--- config.mk ---
export PLATFORM = asap7
export DESIGN_NAME = seg7_scan_driver
export DESIGN_NICKNAME = d
export VERILOG_FILES = /design/src/rtl/seg7_pkg.sv /design/src/rtl/hex_to_seg7.sv /design/src/rtl/seg7_scan_driver.sv
export SDC_FILE = /design/constraint.sdc
export NUM_CORES = 1
export LEC_CHECK = 0
export BUFFER_PORTS_ARGS = -buffer_cell BUFx2_ASAP7_75t_R
export CORE_ASPECT_RATIO = 1.5
export CORE_UTILIZATION = 55
export CORNER = BC
export CTS_BUF_LIST = BUFx8_ASAP7_75t_R
export CTS_CLUSTER_SIZE = 20
export DETAILED_ROUTE_END_ITERATION = 6
export PLACE_DENSITY = 0.88
export SYNTH_ARGS = -nofsm -noshare
export SYNTH_HDL_FRONTEND = slang
export SYNTH_SLANG_ARGS = --single-unit
--- constraint.sdc ---
# times in ps, capacitances in fF
create_clock -name clk -period 190 [get_ports clk]
set_input_delay 38 -clock clk [delete_from_list [all_inputs] [get_ports clk]]
set_output_delay 38 -clock clk [all_outputs]
set_load 1 [all_outputs]
--- src/rtl/seg7_pkg.sv ---
// -----------------------------------------------------------------------------
// seg7_pkg
//   Shared constants and helpers for the 7-segment display blocks.
//   - MAX_DIGITS : upper bound on the number of scanned digits
//   - SEG_BLANK  : pattern with every segment off
//   - SEG_HEX    : hex 0..F segment patterns, bit order {g,f,e,d,c,b,a},
//                  active-high (1 = segment lit); b and d are lowercase glyphs
//   - hex_to_seg : nibble -> segment pattern lookup
// -----------------------------------------------------------------------------
package seg7_pkg;

  localparam int MAX_DIGITS = 8;

  localparam logic [6:0] SEG_BLANK = 7'b000_0000;

  localparam logic [6:0] SEG_HEX [16] = '{
    7'b011_1111,  // 0
    7'b000_0110,  // 1
    7'b101_1011,  // 2
    7'b100_1111,  // 3
    7'b110_0110,  // 4
    7'b110_1101,  // 5
    7'b111_1101,  // 6
    7'b000_0111,  // 7 (a,b,c only)
    7'b111_1111,  // 8
    7'b110_1111,  // 9
    7'b111_0111,  // A
    7'b111_1100,  // b
    7'b011_1001,  // C
    7'b101_1110,  // d
    7'b111_1001,  // E
    7'b111_0001   // F
  };

  function automatic logic [6:0] hex_to_seg(input logic [3:0] nibble);
    return SEG_HEX[nibble];
  endfunction

endpackage

--- src/rtl/hex_to_seg7.sv ---
// -----------------------------------------------------------------------------
// hex_to_seg7
//   Combinational hex nibble to 7-segment decoder (active-high segments).
//   Shared between the scanning driver and the legacy single-digit block.
// Ports
//   nibble_i  in   4   hex value to display
//   seg_o     out  7   segment pattern {g,f,e,d,c,b,a}
// -----------------------------------------------------------------------------
module hex_to_seg7
  import seg7_pkg::*;
(
  input  logic [3:0] nibble_i,
  output logic [6:0] seg_o
);

  assign seg_o = hex_to_seg(nibble_i);

endmodule

--- src/rtl/seg7_scan_driver.sv ---
// -----------------------------------------------------------------------------
// seg7_scan_driver
//   Time-multiplexed driver for DIGITS hex digits sharing one segment bus.
//   Each digit owns a slot of REFRESH_DIV clocks; the first GUARD clocks of a
//   slot keep every digit enable off so the previous digit's pattern cannot
//   ghost onto the next one. Displayed data is swapped only at frame
//   boundaries so a frame never shows a mix of old and new digits.
// Parameters
//   DIGITS      number of digits (1..8)
//   REFRESH_DIV clocks per digit slot (>= GUARD+1)
//   GUARD       dark clocks at the start of every slot
//   ACTIVE_LOW  1: invert seg, dp and digit_en at the pins
// Ports
//   clk         in   1         rising-edge clock
//   rst         in   1         synchronous active-high reset
//   enable      in   1         0: display dark, scan parked at slot 0
//   load        in   1         strobe capturing value/dp_in/blank_lz
//   value       in   4*DIGITS  hex nibbles, nibble 0 = rightmost digit
//   dp_in       in   DIGITS    decimal point per digit
//   blank_lz    in   1         blank leading zero digits
//   seg         out  7         {g,f,e,d,c,b,a} of the lit digit
//   dp          out  1         decimal point of the lit digit
//   digit_en    out  DIGITS    one-hot (or all-off) digit select
//   frame_done  out  1         pulse aligned with the last cycle of the last slot
// -----------------------------------------------------------------------------
module seg7_scan_driver
  import seg7_pkg::*;
#(
  parameter int DIGITS      = 4,
  parameter int REFRESH_DIV = 1000,
  parameter int GUARD       = 2,
  parameter bit ACTIVE_LOW  = 1'b0
) (
  input  logic                  clk,
  input  logic                  rst,
  input  logic                  enable,
  input  logic                  load,
  input  logic [4*DIGITS-1:0]   value,
  input  logic [DIGITS-1:0]     dp_in,
  input  logic                  blank_lz,
  output logic [6:0]            seg,
  output logic                  dp,
  output logic [DIGITS-1:0]     digit_en,
  output logic                  frame_done
);

  localparam int CNT_W = (REFRESH_DIV > 1) ? $clog2(REFRESH_DIV) : 1;
  localparam int IDX_W = (DIGITS > 1) ? $clog2(DIGITS) : 1;

  localparam logic [CNT_W-1:0] CNT_LAST  = CNT_W'(REFRESH_DIV - 1);
  localparam logic [CNT_W-1:0] CNT_GUARD = CNT_W'(GUARD);
  localparam logic [IDX_W-1:0] IDX_LAST  = IDX_W'(DIGITS - 1);

  // Scan position
  logic [CNT_W-1:0]    cnt_q, cnt_d;
  logic [IDX_W-1:0]    idx_q, idx_d;

  // Shadow (written by load) and active (displayed) frame contents
  logic [4*DIGITS-1:0] shadow_val_q, shadow_val_d;
  logic [DIGITS-1:0]   shadow_dp_q,  shadow_dp_d;
  logic                shadow_blz_q, shadow_blz_d;
  logic [4*DIGITS-1:0] active_val_q, active_val_d;
  logic [DIGITS-1:0]   active_dp_q,  active_dp_d;
  logic                active_blz_q, active_blz_d;
  logic                pending_q,    pending_d;

  // Output registers (always active-high internally)
  logic [6:0]          seg_q;
  logic                dp_q;
  logic [DIGITS-1:0]   digit_en_q;
  logic                frame_done_q;

  // Combinational helpers
  logic                last_cnt_s;
  logic                wrap_s;
  logic                boundary_s;
  logic                show_s;
  logic [DIGITS-1:0]   onehot_s;
  logic [DIGITS-1:0]   blank_mask_s;
  logic                zero_run_s;
  logic [3:0]          nib_s;
  logic                dp_sel_s;
  logic                blank_sel_s;
  logic [6:0]          dec_seg_s;

  // Scan counter / digit index next state and frame-boundary detection
  always_comb begin
    last_cnt_s = (cnt_q == CNT_LAST);
    wrap_s     = enable && last_cnt_s && (idx_q == IDX_LAST);
    // While parked every cycle counts as a boundary: the next enabled cycle
    // is the first slot of a fresh frame.
    boundary_s = !enable || wrap_s;
    if (!enable) begin
      cnt_d = '0;
      idx_d = '0;
    end else if (last_cnt_s) begin
      cnt_d = '0;
      idx_d = (idx_q == IDX_LAST) ? '0 : idx_q + IDX_W'(1);
    end else begin
      cnt_d = cnt_q + CNT_W'(1);
      idx_d = idx_q;
    end
  end

  // Shadow capture and frame-aligned promotion to the active registers
  always_comb begin
    shadow_val_d = shadow_val_q;
    shadow_dp_d  = shadow_dp_q;
    shadow_blz_d = shadow_blz_q;
    active_val_d = active_val_q;
    active_dp_d  = active_dp_q;
    active_blz_d = active_blz_q;
    pending_d    = pending_q;
    if (load) begin
      shadow_val_d = value;
      shadow_dp_d  = dp_in;
      shadow_blz_d = blank_lz;
      if (boundary_s) begin
        // Load coinciding with the boundary bypasses the shadow stage.
        active_val_d = value;
        active_dp_d  = dp_in;
        active_blz_d = blank_lz;
        pending_d    = 1'b0;
      end else begin
        pending_d    = 1'b1;
      end
    end else if (boundary_s && pending_q) begin
      active_val_d = shadow_val_q;
      active_dp_d  = shadow_dp_q;
      active_blz_d = shadow_blz_q;
      pending_d    = 1'b0;
    end else begin
      pending_d    = pending_q;
    end
  end

  // Leading-zero mask: digit k is dark when it and every digit left of it are 0
  always_comb begin
    blank_mask_s = '0;
    zero_run_s   = 1'b1;
    for (int k = DIGITS - 1; k >= 1; k--) begin
      zero_run_s      = zero_run_s && (active_val_q[4*k +: 4] == 4'h0);
      blank_mask_s[k] = active_blz_q && zero_run_s;
    end
  end

  // Select the current digit's nibble, decimal point and blank flag
  always_comb begin
    onehot_s    = '0;
    nib_s       = 4'h0;
    dp_sel_s    = 1'b0;
    blank_sel_s = 1'b0;
    for (int k = 0; k < DIGITS; k++) begin
      onehot_s[k] = (idx_q == IDX_W'(k));
      nib_s       = nib_s | (onehot_s[k] ? active_val_q[4*k +: 4] : 4'h0);
      dp_sel_s    = dp_sel_s | (onehot_s[k] & active_dp_q[k]);
      blank_sel_s = blank_sel_s | (onehot_s[k] & blank_mask_s[k]);
    end
    show_s = enable && (cnt_q >= CNT_GUARD) && !blank_sel_s;
  end

  hex_to_seg7 u_dec (
    .nibble_i (nib_s),
    .seg_o    (dec_seg_s)
  );

  // Scan position, shadow/active frame data and pending flag
  always_ff @(posedge clk) begin
    if (rst) begin
      cnt_q        <= '0;
      idx_q        <= '0;
      shadow_val_q <= '0;
      shadow_dp_q  <= '0;
      shadow_blz_q <= 1'b0;
      active_val_q <= '0;
      active_dp_q  <= '0;
      active_blz_q <= 1'b0;
      pending_q    <= 1'b0;
    end else begin
      cnt_q        <= cnt_d;
      idx_q        <= idx_d;
      shadow_val_q <= shadow_val_d;
      shadow_dp_q  <= shadow_dp_d;
      shadow_blz_q <= shadow_blz_d;
      active_val_q <= active_val_d;
      active_dp_q  <= active_dp_d;
      active_blz_q <= active_blz_d;
      pending_q    <= pending_d;
    end
  end

  // Output registers: seg/dp forced blank whenever no digit is enabled
  always_ff @(posedge clk) begin
    if (rst) begin
      seg_q        <= SEG_BLANK;
      dp_q         <= 1'b0;
      digit_en_q   <= '0;
      frame_done_q <= 1'b0;
    end else begin
      frame_done_q <= wrap_s;
      if (show_s) begin
        seg_q      <= dec_seg_s;
        dp_q       <= dp_sel_s;
        digit_en_q <= onehot_s;
      end else begin
        seg_q      <= SEG_BLANK;
        dp_q       <= 1'b0;
        digit_en_q <= '0;
      end
    end
  end

  // Pin polarity applied after the registers; frame_done is never inverted.
  assign seg        = ACTIVE_LOW ? ~seg_q      : seg_q;
  assign dp         = ACTIVE_LOW ? ~dp_q       : dp_q;
  assign digit_en   = ACTIVE_LOW ? ~digit_en_q : digit_en_q;
  assign frame_done = frame_done_q;

endmodule
==> key figures, run 1 <==
Clocking
  – Root Buffer: BUFx8
  – Num Clock Sinks: 68
  – H-Tree Depth: 3
  – Hold_buf cts: 0
  – Clk pin slew, worst setup/hold paths: 11 ps
  – Clock latency on the worst-skew pair: 41 ps
  – Cts bufs inserted: 9
  – Clock Path Buffers: 2
  – CTS tree: built

Cells and area
  – Fill count: 396
  – Final net count: 417
  – Non-Filler Instances: 478
  – Diode count: 0
  – Post-layout util: 0.671
  – Share of post-route cells with drive strength above 1: 0.508
  – Area grow syn2layout: 19.0%

Synth
  – Synth Area per Inst: 0.141 sq um
  – Yosys cell types: 32
  – Post-synthesis register bit count: 68
  – Asr flop ratio synth: 0
  – Synth top area cells: DFFHQNx1 (43%), OA211x2 (8.5%), NAND2x1 (7.3%)
  – Ys flop type: DFFHQNx1
  – Syn_nets: 356
  – Cell type with the largest total area after synthesis: DFFHQNx1
  – Mapped Cells: 331
  – Seq/Total Area, Yosys: 0.426
  – Synth Warn #: 1
  – Yosys top cell area share: 0.426
  – Post-Syn Area: 46.5 sq um

Timing
  – Final period utilization: 1.02
  – PnR worst setup slack: -3.73 ps
  – Final setup vio count: 22
  – Relative slew margins: 0.814
  – Max Slew Vio Count: 0
  – Worst-Margin Slew: 59.4 ps
  – Max Freq: 5160 MHz
  – Hold Violations, Final: 0
  – RSZ-0062 raised after global routing: yes
  – Final min period: 194 ps
  – Skew final: 2.64 ps

Worst setup path
  – Crit-path cells: OR2x2 -> OR5x1 -> AO22x2 -> BUFx6f -> OAI21x1 -> OA21x2
  – Largest stage delay, worst path: 46 ps
  – Critical-path top delay cell: DFFHQNx1
  – Arrival time at the worst endpoint: 226 ps
  – WS Path Type: flip-flop to flip-flop
  – CP Launch Type: flip-flop
  – CP max FO: 6
  – Setup crit end kind: flip-flop
  – Worst path required time: 222 ps

Detailed routing
  – M2 WL: 241 microns
  – Via count: 2,899
  – Drt first-iter violations: 20
  – WL final: 723 microns
  – Detail Route Antenna Nets: 0
  – DR vias/cell: 6.06
  – M4 wire len: 51 microns
  – Residual DRC: 0
  – Pre-antenna DRT Iters: 3
  – WL per Instance: 1.51 microns
  – M3 wire length: 401 microns

Outcome
  – Violated checks: setup timing
  – Status: finished with violations

Power
  – Pwr per Cell Area: 22,900 mW/mm^2
  – Peak supply drop: 0.00803 V
  – Static Leak: 35.5 nW

Worst hold path
  – Worst Hold Class: input port to flip-flop

Floorplan
  – Chip height: 13.3 microns
  – Core area: 82.5 sq um
  – Die area: 126 sq um
  – Die Wd: 9.51 microns
  – IO Pins: 38
  – Starting Density: 0.564
  – Std-Cell Rows: 41

Placement
  – Dpl hpwl: 575 microns
  – GPL Wtd Cong: 0.530
  – Inst Count DP: 459
  – IO buf count: 37

Global routing
  – Tot GR Track Use: 0.0766
  – Global route overflow: 0
  – First-pass GRT wire length: 1240 microns
  – Vias in the first global route: 2,976
  – Largest net degree at the start of global routing: 33

Job
  – Max cap viols: 0
## final cells by class
class                   instances  area (sq um)  share of cell area
repair buffers                 88          7.54               0.136
multi-input cells             201          22.3               0.403
flip-flops and latches         68          19.8               0.358
well taps                      82          2.39              0.0432
clock buffers                  11          1.92              0.0348
inverters                      24          1.08              0.0195
clock inverters                 4         0.292             0.00527
## through the flow
step	worst slack (ps)	hold slack [ps]	cell area [sq um]	power (mW)	TNS, ps
5_1_grt	-7.60	11.9	55.4	1.30	-148
2_1_floorplan	-11.5	38.0	46.6	0.780	-213
4_1_cts	-2.41	12.4	55.3	1.27	-17.7
3_3_place_gp	-5.12	45.6	52.7	0.808	-95.2
3_5_place_dp	-8.15	46.3	52.7	0.813	-164
6_report	-3.73	13.8	55.4	1.27	-46.5
## flip-flops by register name, summed over array words and instances (netlist names)
| register | flops |
|---|---|
| active_val_q | 16 |
| pending_q | 1 |
| shadow_val_q | 16 |
| shadow_blz_q | 1 |
| shadow_dp_q | 4 |
| frame_done | 1 |
| cnt_q | 10 |
| seg | 7 |
| digit_en | 4 |
| active_dp_q | 4 |
| idx_q | 2 |
| active_blz_q | 1 |
| dp | 1 |
## path summary, 6_finish.rpt
kind	startpoint	end	slack [ps]	depth (start not counted)
setup / recovery	idx_q[0]	active_val_q[4]	-4	6
hold / removal	enable	cnt_q[1]	14	2
setup reg to reg	idx_q[0]	active_val_q[4]	-4	6
hold reg to reg	active_val_q[2]	active_val_q[2]	46	2
## synth_stat cells (all sizes together) (4+ instances only)
| library cell | count |
|---|---|
| DFFHQN | 68 |
| NAND2 | 39 |
| BUF | 38 |
| OA211 | 34 |
| INV | 24 |
| OA21 | 24 |
| OAI21 | 22 |
| AND3 | 15 |
| AND2 | 13 |
| AO211 | 9 |
| OR2 | 9 |
| OR4 | 6 |
| OR3 | 5 |
| AND4 | 4 |
| AOI211 | 4 |
## placed cells by master (no fill, tap or decap), types with 3 or more instances in the layout
cell,instances
DFFHQNx1,68
BUFx3,42
NAND2x1,39
BUFx2,39
OA211x2,34
OA21x2,24
INVx1,22
OAI21x1,22
AND3x1,15
AND2x2,13
BUFx8,11
OR2x2,9
AO211x2,9
BUFx6f,7
OR4x1,6
AND4x1,4
AOI211x1,4
INVx2,3
OR3x1,3
AO21x1,3
## power breakdown
group	switching, mW	internal [mW]
sequential	0.0234	0.578
clock	0.199	0.270
combinational	0.0888	0.109
total	0.311	0.958
## kinds of logic after synthesis
group	Yosys count	synth area share
xor gates and xnor gates	2	0.00689
AOI/OAI and AO/OA	102	0.280
buffers and inverters	62	0.0975
and+or+nand+nor	97	0.189
DFF	68	0.426
## layer usage
layer,part of all wire,global-route usage,vias to the layer above
M7,0,0,-
M6,0,0,0
M2,0.33,0.136,1526
M4,0.071,0.0383,24
M3,0.55,0.167,87
M5,0.039,0.0327,0
M1,-,-,1262
## worst max-delay path, delay by kind of cell, from the launching register on
family	cells	cell delay, ps
compound gates	3	56
buf+inv	1	20
flops	1	46
simple gates	2	60
## what timing repair did
| action | 4_1_cts | 5_1_grt |
|---|---|---|
| setup endpoints to repair | 25 | 30 |
| pin swaps | 1 | 0 |
| gates cloned | 2 | 0 |
| setup buffers | 2 | 0 |
| resized for setup | 1 | 1 |
| hold endpoints to repair | 0 | 0 |
Power figures use the tool's default switching activity.
==> inputs of run 2 (changes only) <==
- CELL_PAD_IN_SITES_DETAIL_PLACEMENT: not set -> 1
- CELL_PAD_IN_SITES_GLOBAL_PLACEMENT: not set -> 2
- CORE_UTILIZATION: 55 -> 37
- PLACE_DENSITY: 0.88 -> 0.87
==> run 2 against run 1 <==
  * The run now ends clean
  * Combinational power shrank 5%
  * Register-to-register slack gained 5 ps
  * Total power is essentially flat
  * Clock power grew 1%
  * Die area grew 39%
  * Clock skew shrank 0.40 ps
  * Hold slack gained 1.0 ps
  * Sequential power is essentially flat
  * Critical endpoint is now active_dp_q[1]
  * Critical path depth is the same
  * Flip-flop and latch count is the same
  * Cell count grew 2.9%
  * Sequential share of layout area shrank 0.23 points
==> key figures, run 2 (synthesis gave the netlist of run 1 again) <==
Global routing
  – GR peak layer: M3
  – Grt M2 use: 0.110
  – M4 usage: 0.0215
  – Vias in the first global route: 3,047
  – Tot GR Track Use: 0.0584
  – First-pass GRT wire length: 1340 microns
  – Global route overflow: 0
  – Largest net degree at the start of global routing: 32
  – M3 Use GR: 0.127

Floorplan
  – IO Pins: 38
  – Starting Density: 0.378
  – Die Wd: 11.2 microns
  – Chip height: 15.7 microns
  – Core area: 123 sq um
  – Die area: 176 sq um
  – Std-Cell Rows: 50

Timing
  – Hold Violations, Final: 0
  – Final setup vio count: 0
  – Setup tns final: 0 ps
  – Max Slew Vio Count: 0
  – Max Freq: 5290 MHz
  – Relative slew margins: 0.815
  – Worst-Margin Slew: 59.1 ps
  – RSZ-0062 raised after global routing: yes
  – Final period utilization: 0.995
  – Skew final: 2.24 ps
  – Hold_ws: 14.8 ps
  – Final min period: 189 ps

Job
  – Max cap viols: 0

Clocking
  – Clock latency on the worst-skew pair: 40 ps
  – Clk pin slew, worst setup/hold paths: 11 ps
  – Num Clock Sinks: 68
  – CTS tree: built
  – Cts bufs inserted: 9
  – H-Tree Depth: 3
  – Clock Path Buffers: 2
  – Root Buffer: BUFx8

Cells and area
  – Most common cell after layout, fill and taps aside: DFFHQNx1
  – Non-Filler Instances: 492
  – Diode count: 0
  – Share of post-route cells with drive strength above 1: 0.503
  – Top Registers: active_val_q (16), shadow_val_q (16), cnt_q (10)
  – Final net count: 412
  – Most frequent cells in the layout: DFFHQNx1 (67), NAND2x1 (39), BUFx2 (39), OA211x2 (34), BUFx3 (33)
  – Area grow syn2layout: 19.8%
  – Final instance area: 55.8 sq um

Placement
  – Inst Count DP: 470
  – Dpl hpwl: 622 microns
  – IO buf count: 37
  – GPL Wtd Cong: 0.549
  – Post-placement cell area: 52.7 sq um

Worst setup path
  – WS Path Type: flip-flop to flip-flop
  – Setup crit end kind: flip-flop
  – CP max FO: 7
  – Worst path required time: 222 ps
  – Worst R2R Start: cnt_q[2]
  – Critical Path Start: cnt_q[2]
  – CP Launch Type: flip-flop
  – Arrival time at the worst endpoint: 221 ps

Power
  – Static Leak: 35.7 nW
  – Pwr per Cell Area: 22,800 mW/mm^2
  – Peak supply drop: 0.00482 V
  – Pwr Total: 1.27 mW

Detailed routing
  – Drt first-iter violations: 57
  – Via count: 2,925
  – DR vias/cell: 5.95
  – WL final: 804 microns
  – WL per Instance: 1.63 microns
  – Detail Route Antenna Nets: 0
  – Pre-antenna DRT Iters: 2
  – Residual DRC: 0

Outcome
  – Status: finished clean

Worst hold path
  – Worst Hold Class: input port to flip-flop
  – Worst Min Path Start: enable
run 2: changes by cell type in the layout (fill, tap and decap cells not counted), sizes merged:
cell / before / now
INV: 28 / 29
BUF: 99 / 94
run 2: power breakdown:
part	total (mW)	internal (mW)	switching (mW)
logic	0.189	0.104	0.0852
registers	0.604	0.578	0.0259
clock network	0.476	0.271	0.205
run 2: timing repair:
action / 4_1_cts / 5_1_grt
pin swaps: 1 / 6
setup endpoints to repair: 3 / 26
setup buffers: 1 / 2
hold buffers: 0 / 0
gates cloned: 0 / 3
gates resized for setup: 2 / 4
run 2: path summary, 6_finish.rpt:
| kind | end | slack [ps] | depth (start not counted) |
|---|---|---|---|
| worst max-delay path | active_dp_q[1] | 0.9 | 6 |
| worst min-delay path | cnt_q[1] | 15 | 2 |
| worst max register to register | active_dp_q[1] | 0.9 | 6 |
| worst min register to register | active_val_q[2] | 46 | 2 |
run 2: final cells by class:
type                       instances  area, sq um
sequential                        68         19.8
fill                             761         67.4
timing repair buffer              83         7.30
tap                              100         2.92
clock inverter                     5        0.321
inverter                          24         1.09
multi-input combinational        201         22.4
clock buffer                      11         1.92
run 2: metal layers:
layer  wire length, microns  vias to the layer above
M3                      431                       73
M6                        0                        0
M4                       45                       25
M2                      296                     1574
M5                       30                        0
M1                        -                     1253
M7                        0                        -
run 2: stage by stage:
stage	worst slack (ps)	util
global placement	-5.13	0.428
CTS	0.726	0.448
global route	-3.64	0.453
finish	0.936	0.453
floorplan	-11.5	-
detailed placement	-9.98	0.428
run 2: critical path: stages, from the launching register on:
cell,delay (ps)
DFFHQNx1,38
OR3x2,27
OR5x1,36
AO22x2,31
BUFx6f,22
OAI21x1,7
OA21x2,17
